This run uses the IHP SG13G2 PDK with a modified .lib file. The gates' delay, capacitance and power values were changed, so the results differ from those of the original IHP SG13G2. The other PDK files (.lef, .gds, wire RC) are unchanged.

===== config.mk =====
export PLATFORM = ihp-sg13g2
export DESIGN_NAME = temp_regulator
export DESIGN_NICKNAME = d
export VERILOG_FILES = /design/src/rtl/temp_regulator.sv
export SDC_FILE = /design/constraint.sdc
export NUM_CORES = 1
export LEC_CHECK = 0
export CAP_MARGIN = 25
export CORE_MARGIN = 24
export CORE_UTILIZATION = 63
export DETAILED_ROUTE_END_ITERATION = 8
export DONT_BUFFER_PORTS = 1
export HOLD_SLACK_MARGIN = 0.08
export LIB_FILES = /design/modified/sg13g2_stdcell_typ_1p20V_25C.lib
export PLACE_DENSITY = 0.81
export SLEW_MARGIN = 15
export SYNTH_ARGS = -nofsm -noshare
export SYNTH_HDL_FRONTEND = slang
export SYNTH_SLANG_ARGS = --single-unit
export TNS_END_PERCENT = 30

===== constraint.sdc =====
create_clock -name clk -period 1.11 [get_ports clk]
set_input_delay 0.111 -clock clk [delete_from_list [all_inputs] [get_ports clk]]
set_output_delay 0.111 -clock clk [all_outputs]
set_load 0.005 [all_outputs]

===== src/rtl/temp_regulator.sv =====
// Water temperature regulator: ramps a simulated temperature to a latched target, then holds it with hysteresis.
// Optional heating timeout (HEAT -> FAULT) is built only when TEMP_TIMEOUT_EN is defined.
//
// state   | meaning
// --------+-----------------------------------------------------------
// S_IDLE  | heater off, cooling toward AMBIENT, waiting for start
// S_HEAT  | heater on, ramping toward tgt
// S_HOLD  | regulating between tgt_lo and tgt, temp_ready when >= tgt_lo
// S_FAULT | heating timed out; sticky until start drops
module temp_regulator #(
  parameter int TEMP_W      = 8,
  parameter int AMBIENT     = 20,
  parameter int MAX_TEMP    = 95,
  parameter int HYST        = 2,
  parameter int RAMP_DIV    = 4,
  parameter int COOL_DIV    = 16,
  parameter int TIMEOUT_CYC = 1024
) (
  input  logic              clk,
  input  logic              reset_n,
  input  logic              start,
  input  logic [TEMP_W-1:0] target_temp,
  output logic              heater_on,
  output logic              temp_ready,
  output logic              fault,
  output logic              busy,
  output logic [TEMP_W-1:0] cur_temp
);

  typedef enum logic [1:0] {S_IDLE, S_HEAT, S_HOLD, S_FAULT} state_t;

  localparam int PRE_MAX = (RAMP_DIV > COOL_DIV) ? RAMP_DIV : COOL_DIV;
  localparam int PRE_W   = (PRE_MAX > 1) ? $clog2(PRE_MAX) : 1;

  localparam logic [PRE_W-1:0]  RAMP_LAST = PRE_W'(RAMP_DIV - 1);
  localparam logic [PRE_W-1:0]  COOL_LAST = PRE_W'(COOL_DIV - 1);
  localparam logic [PRE_W-1:0]  PRE_ONE   = PRE_W'(1);
  localparam logic [TEMP_W-1:0] AMB_T     = TEMP_W'(AMBIENT);
  localparam logic [TEMP_W-1:0] MAX_T     = TEMP_W'(MAX_TEMP);
  localparam logic [TEMP_W-1:0] HYST_T    = TEMP_W'(HYST);
  localparam logic [TEMP_W-1:0] TEMP_ONE  = TEMP_W'(1);

  state_t            state, state_nxt;
  logic [TEMP_W-1:0] tgt, tgt_nxt;
  logic [TEMP_W-1:0] temp_nxt;
  logic [TEMP_W-1:0] tgt_lo, tgt_req;
  logic [PRE_W-1:0]  presc_cnt, presc_nxt;
  logic              step_due;
  logic              heater_nxt, ready_nxt, fault_nxt, busy_nxt;
  logic              timeout_hit;

`ifdef TEMP_TIMEOUT_EN
  localparam int              TMO_W    = $clog2(TIMEOUT_CYC + 1);
  localparam logic [TMO_W-1:0] TMO_LAST = TMO_W'(TIMEOUT_CYC - 1);
  localparam logic [TMO_W-1:0] TMO_ONE  = TMO_W'(1);

  logic [TMO_W-1:0] tmo_cnt;

  // Any cycle outside HEAT zeroes the count, so it starts at 0 on HEAT entry.
  always_ff @(posedge clk or negedge reset_n) begin
    if (!reset_n) begin
      tmo_cnt <= '0;
    end else if (state != S_HEAT) begin
      tmo_cnt <= '0;
    end else begin
      tmo_cnt <= tmo_cnt + TMO_ONE;
    end
  end

  assign timeout_hit = (tmo_cnt == TMO_LAST);
`else
  // No timeout hardware: TIMEOUT_CYC is inert and FAULT cannot be reached.
  assign timeout_hit = (TIMEOUT_CYC < 0);
`endif

  assign tgt_lo   = (tgt > HYST_T) ? (tgt - HYST_T) : '0;
  assign tgt_req  = (target_temp > MAX_T) ? MAX_T : target_temp;
  assign step_due = (presc_cnt >= (heater_on ? RAMP_LAST : COOL_LAST));

  always_ff @(posedge clk or negedge reset_n) begin
    if (!reset_n) begin
      state      <= S_IDLE;
      cur_temp   <= AMB_T;
      tgt        <= '0;
      presc_cnt  <= '0;
      heater_on  <= 1'b0;
      temp_ready <= 1'b0;
      fault      <= 1'b0;
      busy       <= 1'b0;
    end else begin
      state      <= state_nxt;
      cur_temp   <= temp_nxt;
      tgt        <= tgt_nxt;
      presc_cnt  <= presc_nxt;
      heater_on  <= heater_nxt;
      temp_ready <= ready_nxt;
      fault      <= fault_nxt;
      busy       <= busy_nxt;
    end
  end

  always_comb begin
    state_nxt  = state;
    tgt_nxt    = tgt;
    heater_nxt = heater_on;
    ready_nxt  = temp_ready;
    fault_nxt  = fault;

    case (state)
      S_IDLE: begin
        heater_nxt = 1'b0;
        ready_nxt  = 1'b0;
        fault_nxt  = 1'b0;
        if (start) begin
          tgt_nxt = tgt_req;
          if (cur_temp >= tgt_req) begin
            state_nxt = S_HOLD;
            ready_nxt = 1'b1;
          end else begin
            state_nxt  = S_HEAT;
            heater_nxt = 1'b1;
          end
        end
      end
      S_HEAT: begin
        if (!start) begin
          state_nxt  = S_IDLE;
          heater_nxt = 1'b0;
          ready_nxt  = 1'b0;
          fault_nxt  = 1'b0;
        end else if (cur_temp >= tgt) begin
          state_nxt  = S_HOLD;
          heater_nxt = 1'b0;
          ready_nxt  = 1'b1;
        end else if (timeout_hit) begin
          state_nxt  = S_FAULT;
          heater_nxt = 1'b0;
          ready_nxt  = 1'b0;
          fault_nxt  = 1'b1;
        end
      end
      S_HOLD: begin
        if (!start) begin
          state_nxt  = S_IDLE;
          heater_nxt = 1'b0;
          ready_nxt  = 1'b0;
          fault_nxt  = 1'b0;
        end else begin
          if (cur_temp < tgt_lo) begin
            heater_nxt = 1'b1;
          end else if (cur_temp >= tgt) begin
            heater_nxt = 1'b0;
          end
          ready_nxt = (cur_temp >= tgt_lo);
        end
      end
      S_FAULT: begin
        heater_nxt = 1'b0;
        ready_nxt  = 1'b0;
        if (!start) begin
          state_nxt = S_IDLE;
          fault_nxt = 1'b0;
        end
      end
      default: begin
        state_nxt  = S_IDLE;
        heater_nxt = 1'b0;
        ready_nxt  = 1'b0;
        fault_nxt  = 1'b0;
      end
    endcase

    busy_nxt = (state_nxt != S_IDLE);

    // A due step still lands on a state-change edge; only the count restarts.
    temp_nxt = cur_temp;
    if (step_due) begin
      if (heater_on) begin
        if (cur_temp < MAX_T) temp_nxt = cur_temp + TEMP_ONE;
      end else begin
        if (cur_temp > AMB_T) temp_nxt = cur_temp - TEMP_ONE;
      end
    end

    if (state_nxt != state || step_due) begin
      presc_nxt = '0;
    end else begin
      presc_nxt = presc_cnt + PRE_ONE;
    end
  end

endmodule


===== ihp-sg13g2_excerpts/config.mk =====
# From ihp-sg13g2/config.mk (excerpt)
# A value set with ?= is a default, which the design's own settings replace.
export DONT_USE_CELLS += \
sg13g2_lgcp_1 \
sg13g2_sighold \
sg13g2_slgcp_1 \
sg13g2_dfrbp_2
export CORE_MARGIN ?= 17.5
export PLACE_DENSITY ?= 0.65
export MIN_ROUTING_LAYER    ?= Metal2
export MAX_ROUTING_LAYER    ?= Metal5

===== ihp-sg13g2_excerpts/tech.lef =====
# From ihp-sg13g2/lef/sg13g2_tech.lef (excerpt)
LAYER Metal1
  TYPE ROUTING ;
  DIRECTION HORIZONTAL ;
  PITCH 0.42 ;
  WIDTH 0.16 ;
END Metal1
LAYER Metal2
  TYPE ROUTING ;
  DIRECTION VERTICAL ;
  PITCH 0.48 ;
  WIDTH 0.20 ;
END Metal2
LAYER Metal3
  TYPE ROUTING ;
  DIRECTION HORIZONTAL ;
  PITCH 0.42 ;
  WIDTH 0.20 ;
END Metal3
LAYER Metal4
  TYPE ROUTING ;
  DIRECTION VERTICAL ;
  PITCH 0.48 ;
  WIDTH 0.20 ;
END Metal4
LAYER Metal5
  TYPE ROUTING ;
  DIRECTION HORIZONTAL ;
  PITCH 0.42 ;
  WIDTH 0.20 ;
END Metal5
# From ihp-sg13g2/lef/sg13g2_stdcell.lef (excerpt)
SITE CoreSite
  CLASS CORE ;
  SIZE 0.48 BY 3.78 ;
END CoreSite

===== ihp-sg13g2_excerpts/setRC.tcl =====
# From ihp-sg13g2/setRC.tcl (excerpt)
# kohm/um and pF/um, for estimates until the routed wires are extracted.
set_layer_rc -layer Metal2 -resistance 2.53519E-03 -capacitance 1.69121E-04
set_layer_rc -layer Metal3 -resistance 1.54329E-03 -capacitance 1.82832E-04
set_layer_rc -layer Metal4 -resistance 6.31424E-04 -capacitance 1.66454E-04
set_layer_rc -layer Metal5 -resistance 6.84051E-04 -capacitance 8.57431E-05
set_wire_rc -signal -resistance 2.07259E-03 -capacitance 1.73072E-04
set_wire_rc -clock -resistance 2.48603E-03 -capacitance 1.44812E-04

===== ihp-sg13g2_excerpts/modified/cells.lib =====
/* modified .lib (not the original values) */
/* An excerpt, not the whole library; the values are the modified ones that the flow read. Cells:
   for some kinds of gate, the type with the most instances after synthesis of the first run. It
   also covers part of the worst setup path after layout of the first run. Delay tables are given
   for some arcs of that path, cut to the rows and columns near its slews and loads. Of an arc's
   conditions, only those that set its delay on the path are kept. Further tables are examples, with
   their first few index points only. Other cells, attributes and tables are omitted. */
/* /design/modified/sg13g2_stdcell_typ_1p20V_25C.lib (modified) */
library (sg13g2_stdcell_typ_1p20V_25C) {
  delay_model : table_lookup;
  capacitive_load_unit (1,pf);
  leakage_power_unit : "1pW";
  time_unit : "1ns";
  voltage_unit : "1V";
  input_threshold_pct_fall : 50;
  input_threshold_pct_rise : 50;
  nom_voltage : 1.2;
  output_threshold_pct_fall : 50;
  output_threshold_pct_rise : 50;
  slew_lower_threshold_pct_fall : 20;
  slew_lower_threshold_pct_rise : 20;
  slew_upper_threshold_pct_fall : 80;
  slew_upper_threshold_pct_rise : 80;
  power_lut_template (POWER_7x7ds1) {
    variable_1 : input_transition_time;
    variable_2 : total_output_net_capacitance;
  }
  lu_table_template (TIMING_DELAY_7x7ds1) {
    variable_1 : input_net_transition;
    variable_2 : total_output_net_capacitance;
  }
  power_lut_template (passive_POWER_7x1ds1) {
    variable_1 : input_transition_time;
  }
  cell (sg13g2_a21oi_1) {
    area : 9.072;
    cell_leakage_power : 72.1205;
    pin (Y) {
      direction : "output";
      function : "!((A1*A2)+B1)";
    }
    pin (A1) {
      direction : "input";
      capacitance : 0.0036167;
    }
    pin (A2) {
      direction : "input";
      capacitance : 0.00365939;
    }
    pin (B1) {
      direction : "input";
      capacitance : 0.00345395;
    }
  }
  cell (sg13g2_a221oi_1) {
    area : 14.5152;
    pin (Y) {
      direction : "output";
      function : "!((A1*A2)+(B1*B2)+C1)";
      timing () {
        related_pin : "B1";
        timing_sense : negative_unate;
        timing_type : combinational;
        when : "(A1 * !A2 * B2 * !C1)";
        cell_rise (TIMING_DELAY_7x7ds1) {
          index_1 ("0.0186, 0.0966, 0.174");
          index_2 ("0.001, 0.0234");
          values ( \
            "0.0849377, 0.263646", \
            "0.108673, 0.290096", \
            "0.126012, 0.313206" \
          );
        }
      }
    }
    pin (A1) {
      direction : "input";
      capacitance : 0.00355986;
    }
    pin (A2) {
      direction : "input";
      capacitance : 0.00360296;
    }
    pin (B1) {
      direction : "input";
      capacitance : 0.00350944;
    }
    pin (B2) {
      direction : "input";
      capacitance : 0.00362471;
    }
    pin (C1) {
      direction : "input";
      capacitance : 0.00342708;
    }
  }
  cell (sg13g2_and2_1) {
    area : 9.072;
    cell_leakage_power : 101.831;
    pin (X) {
      direction : "output";
      function : "(A*B)";
    }
    pin (A) {
      direction : "input";
      capacitance : 0.00284767;
    }
    pin (B) {
      direction : "input";
      capacitance : 0.00284045;
    }
  }
  cell (sg13g2_and3_1) {
    area : 12.7008;
    pin (X) {
      direction : "output";
      function : "(A*B*C)";
      timing () {
        related_pin : "B";
        timing_sense : positive_unate;
        timing_type : combinational;
        cell_rise (TIMING_DELAY_7x7ds1) {
          index_1 ("0.0186, 0.0966, 0.174");
          index_2 ("0.001, 0.0234");
          values ( \
            "0.0961317, 0.169335", \
            "0.125888, 0.19979", \
            "0.147979, 0.223497" \
          );
        }
      }
    }
    pin (A) {
      direction : "input";
      capacitance : 0.00284001;
    }
    pin (B) {
      direction : "input";
      capacitance : 0.00281614;
    }
    pin (C) {
      direction : "input";
      capacitance : 0.00282518;
    }
  }
  cell (sg13g2_buf_8) {
    area : 23.5872;
    cell_leakage_power : 651.129;
    pin (X) {
      direction : "output";
      function : "A";
      timing () {
        related_pin : "A";
        timing_sense : positive_unate;
        timing_type : combinational;
        cell_rise (TIMING_DELAY_7x7ds1) {
          index_1 ("0.0186, 0.0966");
          index_2 ("0.001, 0.1872, 0.312");
          values ( \
            "0.0463724, 0.10683, 0.14324", \
            "0.0777532, 0.139187, 0.175473" \
          );
        }
      }
    }
    pin (A) {
      direction : "input";
      capacitance : 0.00736657;
    }
  }
  cell (sg13g2_dfrbpq_1) {
    area : 48.9888;
    cell_leakage_power : 301.204;
    pin (Q) {
      direction : "output";
      function : "IQ";
      timing () {
        related_pin : "CLK";
        timing_sense : non_unate;
        timing_type : rising_edge;
        cell_fall (TIMING_DELAY_7x7ds1) {
          index_1 ("0.0186, 0.0966, 0.174");
          index_2 ("0.0234, 0.039");
          values ( \
            "0.127562, 0.148676", \
            "0.15058, 0.171778", \
            "0.165985, 0.18716" \
          );
        }
      }
    }
    pin (CLK) {
      direction : "input";
      capacitance : 0.00301895;
      internal_power () {
        rise_power (passive_POWER_7x1ds1) {
          index_1 ("0.0186, 0.0966, 0.174");
          values ( \
            "0.0131457, 0.012686, 0.0127174" \
          );
        }
      }
    }
    pin (D) {
      direction : "input";
      capacitance : 0.00154739;
    }
    pin (RESET_B) {
      direction : "input";
      capacitance : 0.00554446;
    }
    ff (IQ,IQN) {
      clear : "RESET_B'";
      clocked_on : "CLK";
      next_state : "D";
    }
  }
  cell (sg13g2_inv_1) {
    area : 5.4432;
    cell_leakage_power : 45.3623;
    pin (Y) {
      direction : "output";
      function : "!(A)";
      timing () {
        related_pin : "A";
        timing_sense : negative_unate;
        timing_type : combinational;
        cell_rise (TIMING_DELAY_7x7ds1) {
          index_1 ("0.0186, 0.0966, 0.174");
          index_2 ("0.001, 0.0234");
          values ( \
            "0.0185082, 0.0764072", \
            "0.0358501, 0.114641", \
            "0.0445134, 0.144927" \
          );
        }
      }
    }
    pin (A) {
      direction : "input";
      capacitance : 0.00255203;
    }
  }
  cell (sg13g2_mux2_1) {
    area : 18.144;
    cell_leakage_power : 157.657;
    pin (X) {
      direction : "output";
      function : "(!S*A0)+(S*A1)";
      timing () {
        related_pin : "A0";
        timing_sense : positive_unate;
        timing_type : combinational;
        cell_rise (TIMING_DELAY_7x7ds1) {
          index_1 ("0.0186, 0.0966");
          index_2 ("0.001, 0.0234");
          values ( \
            "0.0699862, 0.132546", \
            "0.101446, 0.1643" \
          );
        }
      }
    }
    pin (A0) {
      direction : "input";
      capacitance : 0.00278055;
    }
    pin (A1) {
      direction : "input";
      capacitance : 0.00288461;
    }
    pin (S) {
      direction : "input";
      capacitance : 0.00505031;
    }
  }
  cell (sg13g2_nand2_1) {
    area : 7.2576;
    cell_leakage_power : 60.1217;
    pin (Y) {
      direction : "output";
      function : "!(A*B)";
    }
    pin (A) {
      direction : "input";
      capacitance : 0.0032611;
    }
    pin (B) {
      direction : "input";
      capacitance : 0.00336528;
    }
  }
  cell (sg13g2_nand2b_2) {
    area : 14.5152;
    pin (Y) {
      direction : "output";
      function : "!(!A_N*B)";
      timing () {
        related_pin : "A_N";
        timing_sense : positive_unate;
        timing_type : combinational;
        cell_fall (TIMING_DELAY_7x7ds1) {
          index_1 ("0.0186, 0.0966");
          index_2 ("0.001, 0.0468");
          values ( \
            "0.0825293, 0.184468", \
            "0.119939, 0.222098" \
          );
        }
      }
    }
    pin (A_N) {
      direction : "input";
      capacitance : 0.00248564;
    }
    pin (B) {
      direction : "input";
      capacitance : 0.0063457;
    }
  }
  cell (sg13g2_nor2_1) {
    area : 7.2576;
    cell_leakage_power : 89.5574;
    pin (Y) {
      direction : "output";
      function : "!(A+B)";
      timing () {
        related_pin : "A";
        timing_sense : negative_unate;
        timing_type : combinational;
        cell_rise (TIMING_DELAY_7x7ds1) {
          index_1 ("0.0186, 0.0966");
          index_2 ("0.001, 0.0234, 0.039");
          values ( \
            "0.0339778, 0.140063, 0.212784", \
            "0.0531446, 0.165272, 0.238238" \
          );
        }
      }
    }
    pin (A) {
      direction : "input";
      capacitance : 0.00383126;
    }
    pin (B) {
      direction : "input";
      capacitance : 0.00367802;
    }
  }
  cell (sg13g2_o21ai_1) {
    area : 9.072;
    cell_leakage_power : 75.984;
    pin (Y) {
      direction : "output";
      function : "!((A1+A2)*B1)";
      timing () {
        related_pin : "A2";
        timing_sense : negative_unate;
        timing_type : combinational;
        cell_fall (TIMING_DELAY_7x7ds1) {
          index_1 ("0.0966, 0.174, 0.3294");
          index_2 ("0.001, 0.0234");
          values ( \
            "0.0544321, 0.146805", \
            "0.065486, 0.171957", \
            "0.0785626, 0.212462" \
          );
        }
      }
      internal_power () {
        related_pin : "B1";
        rise_power (POWER_7x7ds1) {
          index_1 ("0.0186, 0.0966");
          index_2 ("0.001, 0.0234");
          values ( \
            "0.0012946, 0.00168719", \
            "0.00117737, 0.00150676" \
          );
        }
      }
    }
    pin (A1) {
      direction : "input";
      capacitance : 0.00316926;
    }
    pin (A2) {
      direction : "input";
      capacitance : 0.00314016;
    }
    pin (B1) {
      direction : "input";
      capacitance : 0.00301705;
    }
  }
  cell (sg13g2_or2_1) {
    area : 9.072;
    cell_leakage_power : 93.0649;
    pin (X) {
      direction : "output";
      function : "(A+B)";
      timing () {
        related_pin : "A";
        timing_sense : positive_unate;
        timing_type : combinational;
        cell_rise (TIMING_DELAY_7x7ds1) {
          index_1 ("0.0186, 0.0966, 0.174");
          index_2 ("0.001, 0.0234");
          values ( \
            "0.0315654, 0.068511", \
            "0.052377, 0.0896157", \
            "0.0657983, 0.103524" \
          );
        }
      }
    }
    pin (A) {
      direction : "input";
      capacitance : 0.00269094;
    }
    pin (B) {
      direction : "input";
      capacitance : 0.00250386;
    }
  }
  cell (sg13g2_tielo) {
    area : 7.2576;
    cell_leakage_power : 32.3949;
    pin (L_LO) {
      direction : "output";
      function : "0";
    }
  }
  cell (sg13g2_xnor2_1) {
    area : 14.5152;
    cell_leakage_power : 130.494;
    pin (Y) {
      direction : "output";
      function : "!(A^B)";
      timing () {
        related_pin : "A";
        timing_sense : non_unate;
        timing_type : combinational;
        cell_rise (TIMING_DELAY_7x7ds1) {
          index_1 ("0.0186, 0.0966, 0.174");
          index_2 ("0.001, 0.0234");
          values ( \
            "0.041885, 0.14354", \
            "0.0630921, 0.168309", \
            "0.0762663, 0.189703" \
          );
        }
      }
      internal_power () {
        related_pin : "B";
        rise_power (POWER_7x7ds1) {
          index_1 ("0.0186, 0.0966, 0.174");
          index_2 ("0.001, 0.0234, 0.039");
          values ( \
            "0.0070001, 0.00697101, 0.00681219", \
            "0.00670337, 0.00684211, 0.00680839", \
            "0.00670828, 0.00685437, 0.00680598" \
          );
        }
      }
    }
    pin (A) {
      direction : "input";
      capacitance : 0.00730833;
    }
    pin (B) {
      direction : "input";
      capacitance : 0.0066148;
    }
  }
}

(results with the modified .lib)
### Cells and area after synthesis of the first run, for the excerpt's cell types

Instances and area:

| cell type | number | area (µm²) |
|---|---|---|
| o21ai_1 | 26 | 235.9 |
| dfrbpq_1 | 24 | 1175.7 |
| nor2_1 | 19 | 137.9 |
| inv_1 | 15 | 81.6 |
| a21oi_1 | 14 | 127.0 |
| nand2_1 | 13 | 94.3 |
| xnor2_1 | 10 | 145.2 |
| a221oi_1 | 8 | 116.1 |
| and2_1 | 6 | 54.4 |
| buf_8 | 5 | 117.9 |
| and3_1 | 4 | 50.8 |
| mux2_1 | 3 | 54.4 |
| or2_1 | 3 | 27.2 |
| nand2b_2 | 1 | 14.5 |
| tielo | 1 | 7.3 |
| other types (21) | 67 | 741.9 |
| all cells | 219 | 3182.2 |

### Slew, load and delay along the final worst setup path of the first run

With extracted wires. A load is pins plus wire; the timer also models wire resistance, so a delay can differ from the table's value at that load.

| launch | value |
|---|---|
| kind | flip-flop to flip-flop |
| clock arrival at the launching flip-flop | 0.1527 ns |

Arc by arc:

| cell type | pins | edges | input wire delay (ns) | slew at the input (ns) | output load (pF) | cell delay (ns) | arrival at the output (ns) |
|---|---|---|---|---|---|---|---|
| dfrbpq_1 | CLK to Q | rise to fall | 0.0000 | 0.0404 | 0.0292 | 0.1415 | 0.2942 |
| nand2b_2 | A_N to Y | fall to fall | 0.0003 | 0.0580 | 0.0245 | 0.1537 | 0.4482 |
| o21ai_1 | A2 to Y | fall to rise | 0.0002 | 0.0866 | 0.0049 | 0.0980 | 0.5464 |
| and3_1 | B to X | rise to rise | 0.0000 | 0.0793 | 0.0122 | 0.1561 | 0.7025 |
| a221oi_1 | B2 to Y | rise to fall | 0.0002 | 0.0642 | 0.0064 | 0.0812 | 0.7840 |
| a221oi_1 | B1 to Y | fall to rise | 0.0001 | 0.0814 | 0.0104 | 0.1797 | 0.9638 |
| o21ai_1 | A2 to Y | rise to fall | 0.0001 | 0.1704 | 0.0048 | 0.0828 | 1.0467 |
| a21oi_1 | A2 to Y | fall to rise | 0.0000 | 0.0515 | 0.0066 | 0.0890 | 1.1357 |

| end of the path | value |
|---|---|
| data arrival time | 1.1358 ns |
| data required time | 1.1795 ns |
| setup slack | 0.0437 ns |

(results with the modified .lib)
==> results.toml, run 1 <==
[timing]
fin_skew_ns = 0.00553
max-slew-margin-rel_pct = 90.0
tightest_slew_ns = 0.251
tns_ns = 0
hold_violations = 0
fin_crit_ns = 1.07
maxSlewViolCount = 0
finalCritPeriodShare_pct = 96.1
whs_ns = 0.0880
max_freq_mhz = 938
setup_slack_ns = 0.0437
drv_fanout = 0
setup_viol = 0

[synth]
synth_seq_cells = 24
synth_top_area_share_pct = 36.9
yosys.area.top_type = "dfrbpq_1"
synth_area_leaders = "dfrbpq_1, o21ai_1, xnor2_1"
ys.flop_type = "dfrbpq_1"
synth_cells = 219
synth.most_common_cell = "o21ai_1"
postSynthAreaPerCell_sq_um = 14.5
ys_top_cells_by_count = "o21ai_1, dfrbpq_1, nor2_1"
ys_seq_area_share_pct = 36.9
synthesis.area_sq_mm = 0.00318
syn-num-nets = 230
ys_warn_count = 1
synth_cell_type_count = 36

[placement]
place_inst = 222
dp.final_hpwl_mm = 4.65
port_buffers = 0
routabilityCongestion = 0.503
post-place-ws_ns = 0.0312

[routing]
routed_wl_mm = 6.20
ant_nets = 0
dr_total_vias = 1589
firstDrtPassIters = 4
wl_per_cell_um = 26.1
viasPerCell = 6.70
drc = 0
drt_iter0_drc = 182

[clock_tree]
clkSinkCount = 24
root_buffer = "buf_4"
clk_path_buf_depth = 2
clkLatencyLatePin_ns = 0.15
cts_buffers = 5
clkTransAtPathRegs_ns = 0.04
cts.htree.levels = 2
cts_tree = "built"

[floorplan]
core_sq_mm = 0.00483
die_y_um = 119
die_area_sq_mm = 0.0142
die_w_um = 119
start_util_pct = 65.8
tap_cells = 0
rows = 18
io_pins = 23

[grt]
grt_pass1_wl_mm = 9.36
grt_usage_pct = 5.82
grt_pass1_vias = 1533
grt_max_degree = 25
antenna_found_initial = 0
grt.overflow.total = 0

[critical_path]
critical_path_required_ns = 1.18
r2r_start = "cur_temp[0]$_DFFE_PN0P_"
r2r-end = "heater_on$_DFF_PN0_"
cp-start-kind = "register"
arrival_ns = 1.14
reg2reg_depth = 7
crit_path_max_fanout = 6
rrSetupSlack_ns = 0.04
crit_type = "register to register"
critPathCaptureType = "register"

[power_and_ir_drop]
leakage_nw = 69.2
power_density_mw_per_mm2 = 956
vdd_drop_max_uv = 8100

[hold_path]
hold_class = "input port to register"
holdPathStages = 2
min_from = "target_temp[1]"
worst_hold_path.endpoint = "tgt[1]$_DFFE_PN0P_"

[final_layout]
final_nets = 250
area_growth_syn_to_layout_pct = 3.19
antenna_cells = 0
final_cells = 237
final_layout_size_suffix_gt1_share_pct = 9.70
post-route-util_pct = 67.9

[run]
drv_cap = 0

[outcome]
status = "completed"
-- cells by family (layout without fill, tap and decap cells) --
group,count (synthesis),count (layout),share of synthesized area [%]
AND/OR/NAND/NOR,89,89,25.6
buffers and inverters,31,49,10.8
other,1,1,0.228
AO/OA/AOI/OAI,58,58,18.8
XOR/XNOR,13,13,5.93
flip-flops,24,24,36.9
multiplexers,3,3,1.71
-- report_power, final --
part | switching (mW) | internal [mW]
registers | 0.198 | 1.69
logic | 0.529 | 0.385
clock network | 0.195 | 0.145
-- metal layers --
layer	vias up	wire length (um)	GRT usage, %
Metal1	812	-	-
Metal2	721	3010	13.7
Metal3	56	2930	9.92
Metal4	0	254	0.134
Metal5	-	0	0
-- through the flow --
stage / total power, mW / area (sq um)
6_report: 3.14 / 3280
5_1_grt: 3.28 / 3280
4_1_cts: 3.10 / 3220
3_5_place_dp: 2.75 / 3060
3_3_place_gp: 2.71 / 3060
2_1_floorplan: 2.65 / 3180
-- placed cells by master, fill, tap and decap left out, types with 6 or more instances in the layout --
cell type,instances
nand3_1,6
a22oi_1,6
buf_2,7
inv_1,15
a221oi_1,8
nor2_1,19
nand2b_1,12
nand2_1,13
o21ai_1,26
and2_1,6
a21oi_1,14
dfrbpq_1,24
buf_1,15
xnor2_1,10
-- registers in the layout (all words and copies together), names as in the netlist --
| name | flops |
|---|---|
| cur_temp | 8 |
| presc_cnt | 4 |
| tgt | 7 |
| state | 2 |
| heater_on | 1 |
| busy | 1 |
| temp_ready | 1 |
-- worst max-delay path: stages, from the launching register on --
cell	delay, ns
dfrbpq_1	0.14
nand2b_2	0.15
o21ai_1	0.10
and3_1	0.16
a221oi_1	0.08
a221oi_1	0.18
o21ai_1	0.08
a21oi_1	0.09
-- worst max-delay path by stage --
stage	from	end	slack (ns)	cells past startpoint
3_3_place_gp	target_temp[5]	heater_on$_DFF_PN0_	0.06	7
4_1_cts	tgt[3]$_DFFE_PN0P_	heater_on$_DFF_PN0_	0.04	8
2_1_floorplan	cur_temp[0]$_DFFE_PN0P_	cur_temp[4]$_DFFE_PN1P_	0.16	9
3_5_place_dp	target_temp[5]	heater_on$_DFF_PN0_	0.03	7
6_report	cur_temp[0]$_DFFE_PN0P_	heater_on$_DFF_PN0_	0.04	7
5_1_grt	cur_temp[1]$_DFFE_PN0P_	heater_on$_DFF_PN0_	-0.04	7
-- final cells by class --
| class | count | area (sq um) |
|---|---|---|
| Inverter | 17 | 96.2 |
| Clock buffer | 5 | 72.6 |
| Fill cell | 253 | 1550 |
| Multi-Input combinational cell | 163 | 1680 |
| Tie cell | 1 | 7.26 |
| Sequential cell | 24 | 1180 |
| Timing Repair Buffer | 27 | 254 |
-- repair_timing --
item / in CTS / in global routing
setup buffers: 0 / 2
endpoints found under the hold margin: 32 / 0
hold buffers: 5 / 0
setup endpoints to repair: 0 / 14
gates resized for setup: 0 / 7
Note: power is estimated with default switching activity, not from simulation.
==> inputs of run 2 (changes only) <==
--- a/config.mk
+++ b/config.mk
@@ -7,12 +7,14 @@
 export LEC_CHECK = 0
 export CAP_MARGIN = 25
 export CORE_MARGIN = 24
-export CORE_UTILIZATION = 63
+export CORE_UTILIZATION = 65
+export CTS_BUF_LIST = sg13g2_buf_4
 export DETAILED_ROUTE_END_ITERATION = 8
 export DONT_BUFFER_PORTS = 1
 export HOLD_SLACK_MARGIN = 0.08
 export LIB_FILES = /design/modified/sg13g2_stdcell_typ_1p20V_25C.lib
-export PLACE_DENSITY = 0.81
+export MAX_ROUTING_LAYER = Metal4
+export PLACE_DENSITY = 0.84
 export SLEW_MARGIN = 15
 export SYNTH_ARGS = -nofsm -noshare
 export SYNTH_HDL_FRONTEND = slang
(results with the modified .lib)
==> run 2 against run 1 <==
  * Cell area decreased by 0.66%
  * Critical path depth unchanged
  * Count of clock-buffer cells in the layout is the same
  * Fmax grew 2.0%
  * Non-clock buffer count shrank 1
  * Setup slack improved by 0.021 ns
  * Combinational power increased by 1%
  * Global-route usage rose by 3.0 points
  * Via count rose by 4.5%
  * Clock power fell by 3%
==> results.toml, run 2 (synthesized netlist as in run 1, its figures left out) <==
[critical_path]
crit_type = "register to register"
cp-start-kind = "register"
crit_path_max_fanout = 7
rrSetupSlack_ns = 0.06
reg2reg_depth = 7
arrival_ns = 1.13
critical_path_required_ns = 1.19
r2r-end = "heater_on$_DFF_PN0_"
r2r_start = "tgt[1]$_DFFE_PN0P_"
critPathCaptureType = "register"

[routing]
viasPerCell = 7.03
routed_wl_mm = 6.28
drc = 0
dr_total_vias = 1660
wl_per_cell_um = 26.6
ant_nets = 0
drt_iter0_drc = 198
firstDrtPassIters = 4

[placement]
dp.final_hpwl_mm = 4.78
place_area_sq_mm = 0.00307
post-place-ws_ns = 0.0335
port_buffers = 0
routabilityCongestion = 0.642

[grt]
grt_pass1_vias = 1630
grt_usage_pct = 8.78
grt_pass1_wl_mm = 10.1
grt_max_degree = 25
antenna_found_initial = 0
grt.overflow.total = 0

[floorplan]
start_util_pct = 71.2
rows = 17
die_area_sq_mm = 0.0139
core_sq_mm = 0.00447
die_w_um = 118
die_y_um = 118
io_pins = 23
tap_cells = 0

[timing]
maxSlewViolCount = 0
finalCritPeriodShare_pct = 94.2
max_freq_mhz = 957
setup_slack_ns = 0.0648
fin_crit_ns = 1.05
setup_viol = 0
fin_skew_ns = 0.00545
tightest_slew_ns = 0.278
rsz0062_at_grt = "yes"
drv_fanout = 0
max-slew-margin-rel_pct = 88.9
hold_violations = 0

[power_and_ir_drop]
power_mw = 3.13
power_density_mw_per_mm2 = 960
leakage_nw = 57.6
vdd_drop_max_uv = 6380

[hold_path]
hold_class = "input port to register"
min_from = "target_temp[1]"
holdPathStages = 2
worst_hold_path.endpoint = "tgt[1]$_DFFE_PN0P_"

[clock_tree]
root_buffer = "buf_4"
clkTransAtPathRegs_ns = 0.04
cts.htree.levels = 2
clkSinkCount = 24
cts_buffers = 5
cts_tree = "built"
clk_path_buf_depth = 2
clkLatencyLatePin_ns = 0.15

[final_layout]
reg_top3 = "cur_temp (8), tgt (7), presc_cnt (4)"
area_growth_syn_to_layout_pct = 2.51
largest_reg_flops = 8
final_common_cell = "o21ai_1"
final_cell_mix = "o21ai_1, dfrbpq_1, nor2_1"
regMostFlops = "cur_temp"
antenna_cells = 0
final_nets = 249
stdcell_area_sq_mm = 0.00326
fill_cells = 221
final_layout_size_suffix_gt1_share_pct = 8.05

[outcome]
status = "completed"

[run]
drv_cap = 0
-- run 2: changes by cell type in the layout (fill, tap and decap cells not counted), sizes merged --
cell,before,now
buf,27,26
-- run 2: worst max-delay path by stage --
stage / cells past startpoint / slack, ns / end / start
finish: 7 / 0.06 / heater_on$_DFF_PN0_ / tgt[1]$_DFFE_PN0P_
CTS: 8 / 0.06 / cur_temp[4]$_DFFE_PN1P_ / cur_temp[0]$_DFFE_PN0P_
global placement: 7 / 0.01 / heater_on$_DFF_PN0_ / target_temp[5]
floorplan: 9 / 0.16 / cur_temp[4]$_DFFE_PN1P_ / cur_temp[0]$_DFFE_PN0P_
detailed placement: 7 / 0.03 / heater_on$_DFF_PN0_ / target_temp[5]
global route: 8 / -0.008 / cur_temp[4]$_DFFE_PN1P_ / cur_temp[0]$_DFFE_PN0P_
-- run 2: cell type report --
type | instances | area [sq um] | area share, %
Tie cell | 1 | 7.26 | 0.222
Multi-Input combinational cell | 163 | 1670 | 51.1
Inverter | 17 | 96.2 | 2.95
Clock buffer | 5 | 72.6 | 2.22
Sequential cell | 24 | 1180 | 36.0
Timing Repair Buffer | 26 | 243 | 7.45
-- run 2: timing repair --
| action | CTS | global route |
|---|---|---|
| setup buffers | 0 | 0 |
| hold buffers | 5 | 0 |
| endpoints found under the hold margin | 32 | 0 |
| resized for setup | 0 | 4 |
| setup endpoints to repair | 0 | 11 |
-- run 2: critical path: stages, from the launching register on --
cell and delay (ns):
dfrbpq_1 0.15, nor4_2 0.17, xnor2_1 0.11, nor3_1 0.13, a221oi_1 0.06, a221oi_1 0.19, o21ai_1 0.09, a21oi_1 0.07
-- run 2: power by group --
group	internal (mW)	switching (mW)
Clock	0.145	0.186
Sequential	1.69	0.188
Combinational	0.389	0.536
-- run 2: stage by stage --
stage / util, % / setup TNS [ns] / hold WS, ns / std cells
final: 72.9 / 0 / 0.0927 / 236
after global routing: 72.9 / -0.00972 / 0.0943 / 236
after CTS: 72.1 / 0 / 0.0829 / 233
after detailed placement: 68.6 / 0 / 0.132 / 223
after global placement: 68.6 / 0 / 0.132 / 223
after floorplan: - / 0 / 0.131 / 219
-- run 2: per-layer routing --
| layer | part of all wire, % | track usage, % | vias to the layer above | routed length (um) |
|---|---|---|---|---|
| Metal3 | 46 | 9.82 | 100 | 2910 |
| Metal1 | - | - | 809 | - |
| Metal2 | 46 | 15.5 | 751 | 2890 |
| Metal4 | 7.6 | 0.739 | 0 | 479 |
| Metal5 | 0 | - | - | 0 |
==> inputs of run 3 (changes only) <==
--- a/config.mk
+++ b/config.mk
@@ -7,14 +7,13 @@
 export LEC_CHECK = 0
 export CAP_MARGIN = 25
 export CORE_MARGIN = 24
-export CORE_UTILIZATION = 65
-export CTS_BUF_LIST = sg13g2_buf_4
+export CORE_UTILIZATION = 63
 export DETAILED_ROUTE_END_ITERATION = 8
 export DONT_BUFFER_PORTS = 1
 export HOLD_SLACK_MARGIN = 0.08
 export LIB_FILES = /design/modified/sg13g2_stdcell_typ_1p20V_25C.lib
 export MAX_ROUTING_LAYER = Metal4
-export PLACE_DENSITY = 0.84
+export PLACE_DENSITY = 0.81
 export SLEW_MARGIN = 15
 export SYNTH_ARGS = -nofsm -noshare
 export SYNTH_HDL_FRONTEND = slang
(results with the modified .lib)
==> run 3 against run 2 <==
  * Hold slack worse by 0.0036 ns
  * Largest cell class unchanged
  * Highest routed layer unchanged
  * Sequential cell count stayed put
  * Setup slack worse by 0.022 ns
  * Critical endpoint unchanged
  * Combinational power is 1% lower
  * Global-route usage fell by 0.67 points
==> results.toml, run 3 (synthesized netlist as in run 1, its figures left out) <==
[timing]
maxSlewViolCount = 0
fin_crit_ns = 1.07
tightest_slew_ns = 0.249
finalCritPeriodShare_pct = 96.2
max-slew-margin-rel_pct = 90.1
fin_skew_ns = 0.00590
drv_fanout = 0
setup_viol = 0
hold_violations = 0
max_freq_mhz = 937

[critical_path]
path_buf_inv = 1
critPathSlowestCell = "a221oi_1"
reg2reg_depth = 7
critical_path_required_ns = 1.18
crit_type = "register to register"
critPathCaptureType = "register"
cp_cell_sequence = "nor4_2 -> buf_1 -> nand2b_1 -> a221oi_1 -> a221oi_1 -> o21ai_1 -> a21oi_1"
path_delay_family = "compound AO/OA/AOI/OAI gates"
arrival_ns = 1.14
crit_path_max_fanout = 7
r2r_start = "tgt[4]$_DFFE_PN0P_"
crit_start = "tgt[4]$_DFFE_PN0P_"
crit_top_cell = "a221oi_1"
cpPeakStageDelay_ns = 0.18
cp-start-kind = "register"
cp.depth = 7

[routing]
viasPerCell = 6.84
routed_wl_mm = 6.22
ant_nets = 0
wl_per_cell_um = 26.2
drt_iter0_drc = 190
firstDrtPassIters = 4
drc = 0
dr_total_vias = 1622

[grt]
grt_pass1_vias = 1536
antenna_found_initial = 0
grt_usage_pct = 8.11
grt_max_degree = 25
grt.overflow.total = 0
grt_pass1_wl_mm = 9.36

[final_layout]
antenna_cells = 0
area_growth_syn_to_layout_pct = 3.14
regMostFlops = "cur_temp"
final_layout_size_suffix_gt1_share_pct = 9.28
largest_reg_flops = 8
reg_top3 = "cur_temp (8), tgt (7), presc_cnt (4)"
final_cell_mix = "o21ai_1, dfrbpq_1, nor2_1"
final_common_cell = "o21ai_1"
final_nets = 250
final_cells = 237

[floorplan]
die_w_um = 119
io_pins = 23
core_sq_mm = 0.00483
start_util_pct = 65.8
tap_cells = 0
die_y_um = 119
die_area_sq_mm = 0.0142
rows = 18

[power_and_ir_drop]
power_mw = 3.14
switching_share_pct = 29.3
pwr-share-clk_pct = 10.9
vdd_drop_max_uv = 8090
internal_power_mw = 2.22
switchingPower_mw = 0.920
power_density_mw_per_mm2 = 956
combPwrFrac_pct = 29.1
leakage_nw = 69.1
p_seq_share_pct = 60.0

[placement]
dp.final_hpwl_mm = 4.65
routabilityCongestion = 0.625
port_buffers = 0
place_inst = 222

[clock_tree]
clkSinkCount = 24
cts.htree.levels = 2
cts_tree = "built"
clkTransAtPathRegs_ns = 0.04
cts_buffers = 5
clk_path_buf_depth = 2
clkLatencyLatePin_ns = 0.15
root_buffer = "buf_4"

[outcome]
status = "completed"

[hold_path]
holdPathStages = 2
min_from = "target_temp[1]"
hold_class = "input port to register"

[run]
drv_cap = 0
run 3: cell count changes in the layout (fill, tap and decap cells not counted):
cell / before / now
buf_2: 5 / 6
nor2b_1: 6 / 5
nor2b_2: 1 / 2
nor3_1: 6 / 5
nor3_2: 0 / 1
run 3: layout make-up:
cell class | count | area [sq um]
Clock buffer | 5 | 72.6
Inverter | 17 | 96.2
Multi-Input combinational cell | 163 | 1680
Timing Repair Buffer | 27 | 252
Tie cell | 1 | 7.26
Fill cell | 253 | 1550
Sequential cell | 24 | 1180
run 3: final timing paths:
kind                       slack [ns]                     end
hold / removal                   0.09      tgt[1]$_DFFE_PN0P_
hold reg to reg                  0.20  presc_cnt[0]$_DFF_PN0_
setup reg to reg                 0.04     heater_on$_DFF_PN0_
setup / recovery                 0.04     heater_on$_DFF_PN0_
min in group asynchronous        0.36  temp_ready$_DFFE_PN0P_
max in group asynchronous        0.15  presc_cnt[2]$_DFF_PN0_
run 3: metrics by stage:
| step | setup WS [ns] | setup TNS (ns) | hold slack, ns | util, % | cell area, sq um |
|---|---|---|---|---|---|
| after global placement | 0.0618 | 0 | 0.132 | 63.4 | 3060 |
| after CTS | 0.0404 | 0 | 0.0845 | 66.6 | 3220 |
| final | 0.0425 | 0 | 0.0891 | 67.9 | 3280 |
| after floorplan | 0.156 | 0 | 0.131 | - | 3180 |
| after global routing | -0.0452 | -0.0611 | 0.0877 | 67.9 | 3280 |
| after detailed placement | 0.0312 | 0 | 0.132 | 63.4 | 3060 |
run 3: routing by layer:
layer / vias up / track usage [%] / share of wire, % / wire length (um)
Metal1: 810 / - / - / -
Metal2: 744 / 13.8 / 49 / 3030
Metal5: - / - / 0 / 0
Metal3: 68 / 9.84 / 47 / 2920
Metal4: 0 / 0.134 / 4.4 / 272
run 3: what timing repair did:
item / in CTS / in global routing
hold buffers: 5 / 0
endpoints found under the setup margin: 0 / 14
resized for setup: 0 / 7
hold endpoints to repair: 32 / 0
setup buffers: 0 / 2
run 3: power by group through the flow:
stage          clock (mW)  combinational [mW]  sequential [mW]
3_3_place_gp            0               0.830             1.87
5_1_grt             0.375                1.00             1.91
4_1_cts             0.344               0.883             1.87
6_report            0.341               0.913             1.88
2_1_floorplan           0               0.843             1.81
3_5_place_dp            0               0.857             1.89
